`src/rtl/control_unit.sv`:
```
// Main decoder of the microRISC single-cycle core: combinational opcode/funct decode
// into datapath controls, plus a sticky illegal-instruction flag.
module control_unit (
  input  logic       clk,
  input  logic       rst_n,
  input  logic [3:0] opcode,
  input  logic [2:0] funct,
  output logic       reg_write,
  output logic       mem_read,
  output logic       mem_write,
  output logic       mem_to_reg,
  output logic       alu_src,
  output logic [3:0] alu_op,
  output logic [1:0] reg_dst,
  output logic       branch,
  output logic       branch_ne,
  output logic       jump,
  output logic       jump_reg,
  output logic       link,
  output logic       illegal,
  output logic       illegal_seen
);

  localparam logic [3:0] OP_R_TYPE = 4'b0000;
  localparam logic [3:0] OP_ADDI   = 4'b0001;
  localparam logic [3:0] OP_LW     = 4'b0010;
  localparam logic [3:0] OP_SW     = 4'b0011;
  localparam logic [3:0] OP_BEQ    = 4'b0100;
  localparam logic [3:0] OP_BNE    = 4'b0101;
  localparam logic [3:0] OP_J      = 4'b0110;
  localparam logic [3:0] OP_JAL    = 4'b0111;
  localparam logic [3:0] OP_JR     = 4'b1000;

  localparam logic [2:0] FN_BAD    = 3'b111;

  localparam logic [3:0] ALU_ADD   = 4'b0000;
  localparam logic [3:0] ALU_SUB   = 4'b0001;

  localparam logic [1:0] DST_RT    = 2'b00;
  localparam logic [1:0] DST_RD    = 2'b01;
  localparam logic [1:0] DST_LINK  = 2'b10;

  // Reset gates the whole decode so every output drops asynchronously with rst_n.
  always_comb begin
    reg_write  = 1'b0;
    mem_read   = 1'b0;
    mem_write  = 1'b0;
    mem_to_reg = 1'b0;
    alu_src    = 1'b0;
    alu_op     = ALU_ADD;
    reg_dst    = DST_RT;
    branch     = 1'b0;
    branch_ne  = 1'b0;
    jump       = 1'b0;
    jump_reg   = 1'b0;
    link       = 1'b0;
    illegal    = 1'b0;
    if (rst_n) begin
      case (opcode)
        OP_R_TYPE: begin
          if (funct == FN_BAD) begin
            illegal = 1'b1;
          end else begin
            reg_write = 1'b1;
            reg_dst   = DST_RD;
            alu_op    = {1'b0, funct};
          end
        end
        OP_ADDI: begin
          reg_write = 1'b1;
          alu_src   = 1'b1;
        end
        OP_LW: begin
          reg_write  = 1'b1;
          mem_read   = 1'b1;
          mem_to_reg = 1'b1;
          alu_src    = 1'b1;
        end
        OP_SW: begin
          mem_write = 1'b1;
          alu_src   = 1'b1;
        end
        OP_BEQ: begin
          branch = 1'b1;
          alu_op = ALU_SUB;
        end
        OP_BNE: begin
          branch_ne = 1'b1;
          alu_op    = ALU_SUB;
        end
        OP_J: begin
          jump = 1'b1;
        end
        OP_JAL: begin
          jump      = 1'b1;
          link      = 1'b1;
          reg_write = 1'b1;
          reg_dst   = DST_LINK;
        end
        OP_JR: begin
          jump_reg = 1'b1;
        end
        default: begin
          illegal = 1'b1;
        end
      endcase
    end
  end

  // An unknown illegal takes the else path of the if, so X inputs never set the flag.
  always_ff @(posedge clk or negedge rst_n) begin
    if (!rst_n) begin
      illegal_seen <= 1'b0;
    end else if (illegal) begin
      illegal_seen <= 1'b1;
    end
  end

endmodule

```
`config.mk`:
```
export PLATFORM = asap7
export DESIGN_NAME = control_unit
export DESIGN_NICKNAME = d
export VERILOG_FILES = /design/src/rtl/control_unit.sv
export SDC_FILE = /design/constraint.sdc
export NUM_CORES = 1
export LEC_CHECK = 0
export ABC_AREA = 1
export BUFFER_PORTS_ARGS = -buffer_cell BUFx2_ASAP7_75t_R
export CORE_AREA = 1.2 1.2 5.3 5.5
export CORNER = TC
export CTS_BUF_LIST = BUFx16f_ASAP7_75t_R
export CTS_CLUSTER_SIZE = 20
export DETAILED_ROUTE_END_ITERATION = 10
export DIE_AREA = 0 0 6.5 6.7
export SLEW_MARGIN = 25
export SYNTH_ARGS = -nofsm -noshare
export SYNTH_HDL_FRONTEND = slang
export SYNTH_SLANG_ARGS = --single-unit
```
`constraint.sdc`:
```
# times in ps, capacitances in fF
create_clock -name clk -period 300 [get_ports clk]
set_input_delay 60 -clock clk [delete_from_list [all_inputs] [get_ports clk]]
set_output_delay 60 -clock clk [all_outputs]
set_load 0.5 [all_outputs]
```
`asap7_excerpts/config.mk`:
```
# Some lines of asap7/config.mk
# A value set with ?= is a default, which the design's own settings replace.
export DONT_USE_CELLS          = *x1p*_ASAP7* *xp*_ASAP7*
export DONT_USE_CELLS          += SDF* ICG*
export IO_PLACER_H             ?= M4
export IO_PLACER_V             ?= M5
export MIN_ROUTING_LAYER       ?= M2
export MIN_CLK_ROUTING_LAYER   ?= M4
export MAX_ROUTING_LAYER       ?= M7
```
`asap7_excerpts/tech.lef`:
```
# Some lines of asap7/lef/asap7_tech_1x_201209.lef
LAYER M2
  TYPE ROUTING ;
  DIRECTION HORIZONTAL ;
  WIDTH 0.018 ;
  PITCH 0.045 0.036 ;
END M2
LAYER M3
  TYPE ROUTING ;
  DIRECTION VERTICAL ;
  PITCH 0.036 ;
  WIDTH 0.018 ;
END M3
LAYER M4
  TYPE ROUTING ;
  DIRECTION HORIZONTAL ;
  PITCH 0.048 ;
  WIDTH 0.024 ;
END M4
LAYER M5
  TYPE ROUTING ;
  DIRECTION VERTICAL ;
  PITCH 0.048 ;
  WIDTH 0.024 ;
END M5
LAYER M6
  TYPE ROUTING ;
  DIRECTION HORIZONTAL ;
  PITCH 0.064 ;
  WIDTH 0.032 ;
END M6
LAYER M7
  TYPE ROUTING ;
  DIRECTION VERTICAL ;
  PITCH 0.064 ;
  WIDTH 0.032 ;
  TYPE ROUTING ;
  DIRECTION VERTICAL ;
END M7
# Some lines of asap7/lef/asap7sc7p5t_28_R_1x_220121a.lef
SITE asap7sc7p5t
  CLASS CORE ;
  SIZE 0.054 BY 0.270 ;
END asap7sc7p5t
```
`asap7_excerpts/setRC.tcl`:
```
# Some lines of asap7/setRC.tcl
# kohm/um and fF/um, for estimates until the routed wires are extracted.
set_layer_rc -layer M2 -resistance 4.62311E-02 -capacitance 1.84542E-01
set_layer_rc -layer M3 -resistance 3.63251E-02 -capacitance 1.53955E-01
set_layer_rc -layer M4 -resistance 2.03083E-02 -capacitance 1.89434E-01
set_layer_rc -layer M5 -resistance 1.93005E-02 -capacitance 1.71593E-01
set_layer_rc -layer M6 -resistance 1.18619E-02 -capacitance 1.76146E-01
set_layer_rc -layer M7 -resistance 1.25311E-02 -capacitance 1.47030E-01
set_wire_rc -signal -resistance 3.23151E-02 -capacitance 1.73323E-01
set_wire_rc -clock -resistance 5.13971E-02 -capacitance 1.44549E-01
```
`asap7_excerpts/cells.lib`:
```
/* Parts of the Liberty data used for synthesis and timing (excerpt, values as in the source). It
   holds, for a selection of cell families, the type with the most instances after synthesis of the
   first run. Some cells of the worst setup path after synthesis of the first run are included.
   Delay tables are given for some arcs of that path, cut to the rows and columns near its slews and
   loads. All files have the units and conditions of the first. Other cells, attributes and tables
   are omitted. */
/* asap7/lib/NLDM/asap7sc7p5t_AO_RVT_TT_nldm_211120.lib.gz */
library (asap7sc7p5t_AO_RVT_TT_nldm_211120) {
  delay_model : table_lookup;
  capacitive_load_unit (1,ff);
  leakage_power_unit : "1pW";
  time_unit : "1ps";
  voltage_unit : "1V";
  nom_temperature : 25;
  nom_voltage : 0.7;
  operating_conditions (PVT_0P7V_25C) {
    process : 1;
    temperature : 25;
    voltage : 0.7;
  }
  lu_table_template (delay_template_7x7_x1) {
    variable_1 : input_net_transition;
    variable_2 : total_output_net_capacitance;
  }
  cell (AOI21x1_ASAP7_75t_R) {
    area : 0.11664;
    pin (Y) {
      direction : output;
      function : "(!A1 * !B) + (!A2 * !B)";
      max_capacitance : 23.04;
      timing () {
        related_pin : "A2";
        timing_sense : negative_unate;
        timing_type : combinational;
        cell_rise (delay_template_7x7_x1) {
          index_1 ("10, 20, 40");
          index_2 ("0.72, 1.44, 2.88, 5.76");
          values ( \
            "11.6247, 14.4887, 20.0967, 31.2791", \
            "14.1163, 17.1697, 22.8172, 33.9947", \
            "17.6764, 21.3561, 27.8388, 39.3208" \
          );
        }
      }
    }
    pin (A1) {
      direction : input;
      capacitance : 1.11252;
    }
    pin (A2) {
      direction : input;
      capacitance : 0.963289;
    }
    pin (B) {
      direction : input;
      capacitance : 1.13437;
    }
  }
}
/* asap7/lib/NLDM/asap7sc7p5t_INVBUF_RVT_TT_nldm_220122.lib.gz */
library (asap7sc7p5t_INVBUF_RVT_TT_nldm_211120) {
  lu_table_template (delay_template_7x7_x1) {
    variable_1 : input_net_transition;
    variable_2 : total_output_net_capacitance;
  }
  cell (BUFx6f_ASAP7_75t_R) {
    area : 0.1458;
    pin (Y) {
      direction : output;
      function : "A";
      max_capacitance : 184.32;
      timing () {
        related_pin : "A";
        timing_sense : positive_unate;
        timing_type : combinational;
        cell_rise (delay_template_7x7_x1) {
          index_1 ("5, 10, 20");
          index_2 ("2.88, 5.76, 11.52, 23.04");
          values ( \
            "14.6889, 17.1104, 21.3629, 29.3102", \
            "16.4199, 18.8364, 23.095, 31.0416", \
            "19.7255, 22.1322, 26.3731, 34.3126" \
          );
        }
      }
    }
    pin (A) {
      direction : input;
      capacitance : 1.20287;
    }
  }
  cell (INVx1_ASAP7_75t_R) {
    area : 0.04374;
    leakage_power () {
      value : 51.1588;
    }
    pin (Y) {
      direction : output;
      function : "!A";
      max_capacitance : 46.08;
      timing () {
        related_pin : "A";
        timing_sense : negative_unate;
        timing_type : combinational;
        cell_fall (delay_template_7x7_x1) {
          index_1 ("20, 40");
          index_2 ("0.72, 1.44");
          values ( \
            "10.1061, 13.3743", \
            "13.269, 17.8226" \
          );
        }
      }
    }
    pin (A) {
      direction : input;
      capacitance : 0.619928;
    }
  }
}
/* asap7/lib/NLDM/asap7sc7p5t_SIMPLE_RVT_TT_nldm_211120.lib.gz */
library (asap7sc7p5t_SIMPLE_RVT_TT_nldm_211120) {
  lu_table_template (delay_template_7x7_x1) {
    variable_1 : input_net_transition;
    variable_2 : total_output_net_capacitance;
  }
  cell (NAND2x1_ASAP7_75t_R) {
    area : 0.08748;
    leakage_power () {
      value : 91.2355;
    }
    pin (Y) {
      direction : output;
      function : "(!A) + (!B)";
      max_capacitance : 46.08;
    }
    pin (A) {
      direction : input;
      capacitance : 0.990183;
    }
    pin (B) {
      direction : input;
      capacitance : 0.990331;
    }
  }
  cell (NAND2x2_ASAP7_75t_R) {
    area : 0.1458;
    pin (Y) {
      direction : output;
      function : "(!A) + (!B)";
      max_capacitance : 92.16;
      timing () {
        related_pin : "B";
        timing_sense : negative_unate;
        timing_type : combinational;
        cell_rise (delay_template_7x7_x1) {
          index_1 ("10, 20");
          index_2 ("2.88, 5.76");
          values ( \
            "13.3457, 19.2224", \
            "16.9193, 22.8014" \
          );
        }
      }
    }
    pin (A) {
      direction : input;
      capacitance : 1.92205;
    }
    pin (B) {
      direction : input;
      capacitance : 2.03952;
    }
  }
  cell (NOR2x1_ASAP7_75t_R) {
    area : 0.08748;
    leakage_power () {
      value : 82.0628;
    }
    pin (Y) {
      direction : output;
      function : "(!A * !B)";
      max_capacitance : 46.08;
    }
    pin (A) {
      direction : input;
      capacitance : 1.00136;
    }
    pin (B) {
      direction : input;
      capacitance : 1.01718;
    }
  }
  cell (NOR2x2_ASAP7_75t_R) {
    area : 0.1458;
    pin (Y) {
      direction : output;
      function : "(!A * !B)";
      max_capacitance : 92.16;
      timing () {
        related_pin : "A";
        timing_sense : negative_unate;
        timing_type : combinational;
        cell_fall (delay_template_7x7_x1) {
          index_1 ("10, 20");
          index_2 ("1.44, 2.88");
          values ( \
            "10.4477, 12.9059", \
            "13.5865, 16.426" \
          );
        }
      }
      timing () {
        related_pin : "B";
        timing_sense : negative_unate;
        timing_type : combinational;
        cell_fall (delay_template_7x7_x1) {
          index_1 ("20, 40, 80");
          index_2 ("1.44, 2.88, 5.76, 11.52");
          values ( \
            "11.8038, 14.945, 20.0166, 29.4381", \
            "15.4181, 19.7415, 26.3428, 36.6075", \
            "20.3562, 26.1443, 35.2838, 48.8873" \
          );
        }
      }
    }
    pin (A) {
      direction : input;
      capacitance : 1.93079;
    }
    pin (B) {
      direction : input;
      capacitance : 2.05083;
    }
  }
}
```
# [Use of the excerpt's cells after synthesis of the first run]
[synth_cell_usage] lib_cell="INVx1" count=7 total_area_um2=0.306
[synth_cell_usage] lib_cell="NAND2x1" count=6 total_area_um2=0.525
[synth_cell_usage] lib_cell="NOR2x1" count=4 total_area_um2=0.350
[synth_cell_usage] lib_cell="NOR2x2" count=3 total_area_um2=0.437
[synth_cell_usage] lib_cell="AOI21x1" count=3 total_area_um2=0.350
[synth_cell_usage] lib_cell="BUFx6f" count=1 total_area_um2=0.146
[synth_cell_usage] lib_cell="NAND2x2" count=1 total_area_um2=0.146
[synth_cell_usage] lib_cell="types not in the excerpt (12)" count=19 total_area_um2=1.954
[synth_cell_usage] lib_cell="total" count=44 total_area_um2=4.214

# [Worst setup path after synthesis of the first run, arc by arc]
# No wires, ideal clock.
[synth_launch] path_type="input port to output port" port_arrival_ps=60.0
[synth_path_arcs] lib_cell="BUFx6f" pins="A->Y" edges="rise->rise" input_transition_ps=0.0 load_cap_fF=6.09 arc_delay_ps=15.6 t_out_ps=75.6
[synth_path_arcs] lib_cell="NOR2x2" pins="A->Y" edges="rise->fall" input_transition_ps=13.2 load_cap_fF=2.63 arc_delay_ps=13.6 t_out_ps=89.2
[synth_path_arcs] lib_cell="NAND2x2" pins="B->Y" edges="fall->rise" input_transition_ps=15.2 load_cap_fF=5.12 arc_delay_ps=19.8 t_out_ps=109.0
[synth_path_arcs] lib_cell="NOR2x2" pins="B->Y" edges="rise->fall" input_transition_ps=29.1 load_cap_fF=4.25 arc_delay_ps=19.9 t_out_ps=128.9
[synth_path_arcs] lib_cell="AOI21x1" pins="A2->Y" edges="fall->rise" input_transition_ps=21.7 load_cap_fF=1.61 arc_delay_ps=18.2 t_out_ps=147.1
[synth_path_arcs] lib_cell="INVx1" pins="A->Y" edges="rise->fall" input_transition_ps=22.8 load_cap_fF=0.50 arc_delay_ps=9.5 t_out_ps=156.6
[synth_capture] t_arrival_ps=156.6 required_time_ps=240.0 path_slack_ps=83.4

==> metrics.md, run 1 <==
| Metric | Value |
|---|---|
| Status | completed |
| Fin. Hold Viols | 0 |
| Max rail drop VDD | 0.511 mV |
| Site row count | 15 |
| Die Area | 43.6 um2 |
| Cell variety after synth | 19 |
| Post-synthesis sequential area ratio | 9.00% |
| Slew headroom | 83.0% |
| Cts repair resizes | 0 |
| FF+latch area | 0.379 um2 |
| I/O pin count | 27 |
| Crit start category | input pin |
| Area of the multi-input gates | 3.02 um2 |
| Final Skew | 0 ps |
| Clock transition at the registers of the reported paths | 0.1 ps |
| Most frequent cells in the layout | 25 x BUFx2, 7 x INVx1, 6 x NAND2x1 |
| CP max FO | 6 |
| Power Dens Cells | 2240 mW/mm2 |
| Chip height | 6.70 um |
| Fill count | 107 |
| Combinational share of power | 76.4% |
| Sw Ratio | 44.8% |
| # DRC | 0 |
| Largest net degree at the start of global routing | 7 |
| Congestion Overflow GR | 0 |
| Syn-to-layout area delta | 55.3% |
| RSZ-0062 raised after global routing | no |
| Skew-Pair Late Insertion Delay | 0.03 ps |
| Hold Crit Class | reg2reg |
| Routed wl M3 | 39 um |
| Commonest non-fill, non-tap cell in the layout | BUFx2 |
| Average vias per placed instance | 4.34 |
| DR vias | 412 |
| Setup TNS | 0 ps |
| Routed wl M4 | 13 um |
| Period utilisation layout | 86.2% |
| Biggest regs | illegal_seen: 1 flops |
| Setup CP Type | in2out |
| Worst-margin pin slew | 54.4 ps |
| Ant. Diodes | 0 |
| YS warnings | 1 |
| Crit. End Element | primary output |
| Vias in the first global route | 384 |
| Flop pwr share | 23.6% |
| Minimum clock period | 259 ps |
| Post-layout power | 0.0000147 W |
| Share of cells above drive strength 1 | 53.8% |
| Achievable Freq | 3.86 GHz |
| Post-Syn Nets | 53 |
| P_sw | 0.00000658 W |
| # hold bufs at CTS | 0 |
| Largest register FFs | 1 |
| WP data arrival | 199 ps |
| Post-Route Utilization | 39.9% |
| P_leak | 5.74 nW |
| GRT Util Overall | 2.77% |
| Endpoints failing setup | 0 |
| Reg-to-Reg Start | illegal_seen |
| Routed Antenna Nets | 0 |
| Placeable Area | 16.4 um2 |
| MaxCap Viol Count | 0 |
| Clock Power Share | 0% |
| Detailed Route Iter0 Violations | 0 |
| Cells after Synth | 44 |
| Top reg by flops | illegal_seen |
| Crit. Startpoint | opcode[3] |
| Internal power | 0.00000809 W |
| Drt pass-1 iters | 1 |
| FF+latch count, synth | 1 |
| Final Slew Violations | 0 |
| Buffers on Ports | 25 |
| Drt total wl | 101 um |
| WL M2 | 42 um |
| Initial core utilization | 25.7% |
| Data required, critical path | 240 ps |
| Post-Synthesis Cell Area | 4.21 um2 |
| Buffer count from post-CTS setup fixing | 0 |
| DR WL/cell | 1.06 um |
| Hold Path Origin | illegal_seen |
| Final #Nets | 76 |
| Dpl hpwl | 95 um |
| Chip width | 6.50 um |
| Synth Area per Inst | 0.0958 um2 |
| First-pass GRT wire length | 163 um |
| GPL Wtd Cong | 0.450 |
==> worst max-delay path, cell delays in order <==
cell and delay [ps]:
BUFx2 26, NOR2x2 20, NAND2x2 22, NOR2x2 22, AOI21x1 19, INVx1 10, BUFx2 18
==> layout make-up <==
type / instances / share of cell area (%)
multi-input cells: 29 / 46.1
flip-flops and latches: 1 / 5.79
inverters: 8 / 5.57
repair buffers: 25 / 27.8
tie cells: 2 / 1.34
well taps: 30 / 13.4
==> Yosys cell counts <==
master       n  share of area (%)
OR3x1        1                2.1
NAND2x2      1                3.5
AND3x1       3                6.2
NOR2x2       3                 10
TIEHIx1      1                1.0
AO21x1       1                2.1
AND2x2       3                6.2
INVx1        7                7.3
BUFx6f       1                3.5
OAI21x1      1                2.8
NOR3x1       1                3.8
INVx2        1                1.4
TIELOx1      1                1.0
AND4x2       2                5.5
DFFASRHQNx1  1                9.0
NAND2x1      6                 12
AOI21x1      3                8.3
NOR2x1       4                8.3
BUFx2        3                5.2
==> worst paths after layout <==
check / slack, ps / cells past startpoint / end
max: 41 / 7 / illegal
min: 56 / 1 / illegal_seen
max reg2reg: 196 / 1 / illegal_seen
min reg2reg: 56 / 1 / illegal_seen
max in group asynchronous: 229 / 1 / illegal_seen
min in group asynchronous: 57 / 1 / illegal_seen
==> metal layers <==
| metal | global-route usage, % | up-vias | share of wire (%) |
|---|---|---|---|
| M5 | 0.309 | 0 | 4.0 |
| M3 | 5.26 | 31 | 39 |
| M1 | - | 172 | - |
| M4 | 1.45 | 12 | 13 |
| M7 | 0 | - | 0 |
| M6 | 0 | 0 | 0 |
| M2 | 6.38 | 197 | 42 |
==> cell families after synthesis <==
| logic type | count (synthesis) | share of synthesized area (%) |
|---|---|---|
| simple gates | 24 | 58.5 |
| buf+inv | 12 | 17.3 |
| flops | 1 | 9.00 |
| compound gates | 5 | 13.1 |
| other cells | 2 | 2.08 |
==> stage by stage <==
stage               setup slack [ps]  hold WS, ps  cell area [um2]  std cells
finish                          41.3         55.6             6.55         95
global route                    32.5         57.8             6.55         95
CTS                             40.6         56.2             6.55         95
floorplan                       83.4         38.8             4.21         44
global placement                41.7         55.4             6.55         95
detailed placement              40.4         55.8             6.55         95
==> power groups by stage <==
| stage | Combinational (W) | Clock (W) | Sequential, W |
|---|---|---|---|
| final | 0.0000112 | 0 | 0.00000346 |
| after global routing | 0.0000121 | 0 | 0.00000346 |
| after global placement | 0.0000113 | 0 | 0.00000346 |
| after floorplan | 0.00000699 | 0 | 0.00000346 |
| after CTS | 0.0000114 | 0 | 0.00000346 |
| after detailed placement | 0.0000114 | 0 | 0.00000346 |
Note: power is estimated with default switching activity, not from simulation.
==> run 2: changes to the inputs <==
Settings changed: CORE_AREA 1.2 1.2 5.3 5.5 to not set, CORE_MARGIN set to 1.2, CORE_UTILIZATION set to 25, DIE_AREA 0 0 6.5 6.7 to not set, HOLD_SLACK_MARGIN set to 2.0, MAX_ROUTING_LAYER set to M5.
==> metrics.md, run 2 (synthesized netlist as in run 1, its figures left out) <==
| Metric | Value |
|---|---|
| Dpl hpwl | 95.3 um |
| Vias in the first global route | 383 |
| Setup TNS | 0 ps |
| Most frequent cells in the layout | 25 x BUFx2, 7 x INVx1, 6 x NAND2x1 |
| Cts repair resizes | 0 |
| CP max FO | 6 |
| Buffers on Ports | 25 |
| Design Area, Final | 6.49 um2 |
| DR vias | 397 |
| Hold Crit Class | reg2reg |
| Detailed Route Iter0 Violations | 5 |
| Dpl cell area | 6.49 um2 |
| Initial core utilization | 27.5% |
| Crit. End Element | primary output |
| Largest register FFs | 1 |
| I/O pin count | 27 |
| Internal power | 0.00000809 W |
| Buffer count from post-CTS setup fixing | 0 |
| Slew headroom | 82.8% |
| Routed wl M4 | 9 um |
| Combinational share of power | 76.5% |
| Period utilisation layout | 86.3% |
| Largest net degree at the start of global routing | 7 |
| Drt pass-1 iters | 2 |
| Max rail drop VDD | 0.560 mV |
| Status | completed |
| Syn-to-layout area delta | 54.0% |
| Top routing layer used | M5 |
| Top reg by flops | illegal_seen |
| Minimum clock period | 259 ps |
| Achievable Freq | 3.86 GHz |
| Average vias per placed instance | 4.27 |
| # DRC | 0 |
| DR WL/cell | 1.10 um |
| WP data arrival | 199 ps |
| GPL Wtd Cong | 0.482 |
| P_sw | 0.00000662 W |
| Die Area | 42.3 um2 |
| Clock transition at the registers of the reported paths | 0.1 ps |
| WL M2 | 48 um |
| Biggest regs | illegal_seen: 1 flops |
| GRT Util Overall | 3.70% |
| Placeable Area | 15.3 um2 |
| Congestion Overflow GR | 0 |
| Hold WS | 55.9 ps |
| Data required, critical path | 240 ps |
| Power Dens Cells | 2270 mW/mm2 |
| Final Slew Violations | 0 |
| Site row count | 14 |
| Commonest non-fill, non-tap cell in the layout | BUFx2 |
| Chip width | 6.51 um |
| Routed wl M3 | 37 um |
| Final #Nets | 76 |
| Worst-margin pin slew | 55.1 ps |
| Chip height | 6.51 um |
| MaxCap Viol Count | 0 |
| P_leak | 5.74 nW |
| RSZ-0062 raised after global routing | no |
| Share of cells above drive strength 1 | 53.8% |
| Endpoints failing setup | 0 |
| Clock Power Share | 0% |
| Drt total wl | 102 um |
| Flop pwr share | 23.5% |
| Fin. Hold Viols | 0 |
| Skew-Pair Late Insertion Delay | 0.04 ps |
| Sw Ratio | 45.0% |
| First-pass GRT wire length | 164 um |
| Final Skew | 0 ps |
| Routed Antenna Nets | 0 |
| # hold bufs at CTS | 0 |
| Ant. Diodes | 0 |
| Setup CP Type | in2out |
| Crit start category | input pin |
-- run 2: power by group through the flow --
stage          sequential [W]  combinational, W  clock, W
6_report           0.00000346         0.0000113         0
4_1_cts            0.00000346         0.0000114         0
3_3_place_gp       0.00000346         0.0000113         0
5_1_grt            0.00000346         0.0000120         0
2_1_floorplan      0.00000346        0.00000699         0
3_5_place_dp       0.00000346         0.0000114         0
-- run 2: final cells by class --
| class | count | area (um2) |
|---|---|---|
| tap | 28 | 0.816 |
| timing repair buffer | 25 | 1.82 |
| tie | 2 | 0.0875 |
| multi-input combinational | 29 | 3.02 |
| inverter | 8 | 0.365 |
| fill | 111 | 8.82 |
| sequential | 1 | 0.379 |
-- run 2: layer usage --
layer | track usage [%] | up-vias
M7 | - | -
M6 | - | 0
M5 | 1.03 | 0
M4 | 0.599 | 9
M3 | 4.64 | 29
M2 | 7.66 | 187
M1 | - | 172
-- run 2: per-stage QoR --
step / worst slack, ps / power, W / instances / utilization, %
final: 41.1 / 0.0000147 / 93 / 42.4
after global routing: 34.2 / 0.0000155 / 93 / 42.4
after CTS: 40.6 / 0.0000149 / 93 / 42.4
after detailed placement: 40.5 / 0.0000148 / 93 / 42.4
after global placement: 41.4 / 0.0000148 / 93 / 42.4
after floorplan: 83.4 / 0.0000105 / 44 / -
-- run 2: worst max-delay path, stage by stage --
cell and delay (ps):
BUFx2 21, NOR2x1 31, INVx2 18, NOR2x2 20, AOI21x1 19, INVx1 10, BUFx2 18
-- run 2: path summary, 6_finish.rpt --
path,start,endpoint,slack (ps),depth (start not counted)
hold reg to reg,illegal_seen,illegal_seen,56,1
setup reg to reg,illegal_seen,illegal_seen,196,1
hold / removal,illegal_seen,illegal_seen,56,1
min in group asynchronous,rst_n,illegal_seen,57,1
setup / recovery,opcode[1],illegal,41,7
max in group asynchronous,rst_n,illegal_seen,229,1
==> run 3: changes to the inputs <==
Settings changed: ABC_AREA 1 to not set, CORE_AREA set to 1.2 1.2 5.3 5.5, CORE_MARGIN 1.2 to not set, CORE_UTILIZATION 25 to not set, DIE_AREA set to 0 0 6.5 6.7, PLACE_DENSITY set to 0.66.
==> metrics.md, run 3 <==
| Metric | Value |
|---|---|
| FF+latch count, synth | 1 |
| Final Skew | 0 ps |
| Power Dens Cells | 2350 mW/mm2 |
| Simple-gate share of the synthesized area | 50.0% |
| Vias in the first global route | 452 |
| Final Slew Violations | 0 |
| Dpl ws | 41.8 ps |
| Top reg by flops | illegal_seen |
| Post-synthesis sequential area ratio | 9.15% |
| Top post-synthesis cells by count | 7 x AND3x1, 6 x INVx1, 5 x AND2x2, 3 x BUFx2 |
| Skew-Pair Late Insertion Delay | 0.06 ps |
| Cell variety after synth | 20 |
| Setup CP Type | in2out |
| RSZ-0062 raised after global routing | no |
| Crit start category | input pin |
| P_leak | 5.49 nW |
| Post-Synthesis Cell Area | 4.14 um2 |
| Data required, critical path | 240 ps |
| Largest register FFs | 1 |
| Status | completed |
| Share of cells above drive strength 1 | 58.1% |
| GPL Wtd Cong | 0.482 |
| Finished Layout Cells | 92 |
| Post-synthesis adder-cell area fraction | 0% |
| Complex-gate fraction of the synthesized area | 20.1% |
| Post-synth top area share | 14.8% |
| Max rail drop VDD | 0.722 mV |
| Ant. Diodes | 0 |
| Largest family of logic cells by synthesized area | simple AND/OR/NAND/NOR gates |
| Site row count | 15 |
| Buffers on Ports | 25 |
| Minimum clock period | 258 ps |
| Drt pass-1 iters | 2 |
| Hold Crit Class | in2async |
| # hold bufs at CTS | 0 |
| Routed Antenna Nets | 0 |
| Slew headroom | 85.4% |
| Clock transition at the registers of the reported paths | 0.2 ps |
| Reg2reg end | illegal_seen |
| Biggest area consumer among synthesized cells | AND3x1 |
| Commonest non-fill, non-tap cell in the layout | BUFx2 |
| Internal power | 0.00000884 W |
| Area contributors post-synth | AND3x1 15%, AND2x2 11%, DFFASRHQNx1 9.2%, BUFx6f 7.0%, INVx1 6.3% |
| Average vias per placed instance | 4.78 |
| Post-Syn Nets | 51 |
| Period utilisation layout | 86.1% |
| Final #Nets | 73 |
| MaxCap Viol Count | 0 |
| Syn-to-layout area delta | 52.8% |
| Worst Reg2Reg Path Length in Cells | 2 |
| Initial core utilization | 25.2% |
| Fin. Hold Viols | 0 |
| Biggest regs | illegal_seen: 1 flops |
| P_sw | 0.00000600 W |
| Reg-to-Reg Start | illegal_seen |
| Sw Ratio | 40.4% |
| Crit. End Element | primary output |
| Top FF cell, synth | DFFASRHQNx1 |
| Buffer count from post-CTS setup fixing | 0 |
| Detailed Route Iter0 Violations | 18 |
| Congestion Overflow GR | 0 |
| Cells after Synth | 42 |
| Clock Power Share | 0% |
| Drt total wl | 116 um |
| Worst-margin pin slew | 46.7 ps |
| Setup TNS | 0 ps |
| DR vias | 440 |
| Dpl hpwl | 104 um |
| Inst Count DP | 92 |
| Die Area | 43.6 um2 |
| Chip height | 6.70 um |
| CP max FO | 7 |
| Cts repair resizes | 0 |
| Largest net degree at the start of global routing | 13 |
| First-pass GRT wire length | 174 um |
| R2r setup slk | 191 ps |
| Top-count cell post-synth | AND3x1 |
| DR WL/cell | 1.26 um |
| YS warnings | 1 |
| Chip width | 6.50 um |
| # DRC | 0 |
| Flop pwr share | 23.3% |
| Most frequent cells in the layout | 25 x BUFx2, 7 x AND3x1, 6 x INVx1 |
| Endpoints failing setup | 0 |
| Final worst slack | 41.7 ps |
| Post-Route Utilization | 38.6% |
| WP data arrival | 198 ps |
| GRT Util Overall | 3.81% |
| Xor/xnor share of the synthesized area | 0% |
| I/O pin count | 27 |
| Ys async rst share | 100% |
| Synth Area per Inst | 0.0986 um2 |
| Combinational share of power | 76.7% |
| Placeable Area | 16.4 um2 |
| Achievable Freq | 3.87 GHz |
-- run 3: cell types whose count changed in the layout (fill, tap and decap cells not counted), sizes merged, moves of 2 or more --
| cell | before | now |
|---|---|---|
| AO32 | 0 | 2 |
| OA21 | 0 | 2 |
| INV | 8 | 6 |
| AND3 | 3 | 7 |
| AND2 | 3 | 5 |
| NOR2 | 7 | 1 |
| NAND2 | 7 | 1 |
| AOI21 | 3 | 1 |
-- run 3: per-stage QoR --
step / hold WS, ps / instance area, um2 / total power, W
3_5_place_dp: 56.1 / 6.33 / 0.0000150
6_report: 56.0 / 6.33 / 0.0000148
5_1_grt: 57.2 / 6.33 / 0.0000156
4_1_cts: 56.1 / 6.33 / 0.0000150
3_3_place_gp: 55.7 / 6.33 / 0.0000148
2_1_floorplan: 38.8 / 4.14 / 0.0000107
-- run 3: cells by family (layout without fill, tap and decap cells) --
logic type / count (synthesis) / after routing
and+or+nand+nor: 21 / 21
AOI/OAI and AO/OA: 7 / 7
DFF: 1 / 1
other: 2 / 2
buffers and inverters: 11 / 31
-- run 3: worst max-delay path by stage --
stage                         start    endpoint  slack (ps)
after global routing      opcode[3]   alu_op[2]          36
after CTS                 opcode[3]   alu_op[1]          42
after detailed placement  opcode[3]   alu_op[1]          42
final                     opcode[3]   alu_op[1]          42
after floorplan           opcode[3]  mem_to_reg          80
after global placement    opcode[3]   alu_op[1]          44
-- run 3: routing by layer --
metal  vias to the layer above  routed length [um]  GRT usage [%]
M4                          12                   9          0.970
M2                         218                  47           6.64
M5                           0                   7          0.617
M7                           -                   0              -
M6                           0                   0              -
M1                         183                   -              -
M3                          27                  51           5.87
-- run 3: critical path, cell delays in order --
cell and delay, ps:
BUFx2 17, INVx1 17, AND3x1 45, AND4x2 39
BUFx2 18
-- run 3: power groups by stage --
| stage | clock, W | sequential, W | combinational, W |
|---|---|---|---|
| 5_1_grt | 0 | 0.00000346 | 0.0000121 |
| 4_1_cts | 0 | 0.00000346 | 0.0000115 |
| 2_1_floorplan | 0 | 0.00000346 | 0.00000725 |
| 3_3_place_gp | 0 | 0.00000346 | 0.0000114 |
| 6_report | 0 | 0.00000346 | 0.0000114 |
| 3_5_place_dp | 0 | 0.00000346 | 0.0000115 |
-- run 3: cell type report --
type,count,area [um2]
fillers,104,10.1
inverters,6,0.262
multi-input cells,28,2.90
flip-flops and latches,1,0.379
well taps,30,0.875
tie cells,2,0.0875
repair buffers,25,1.82
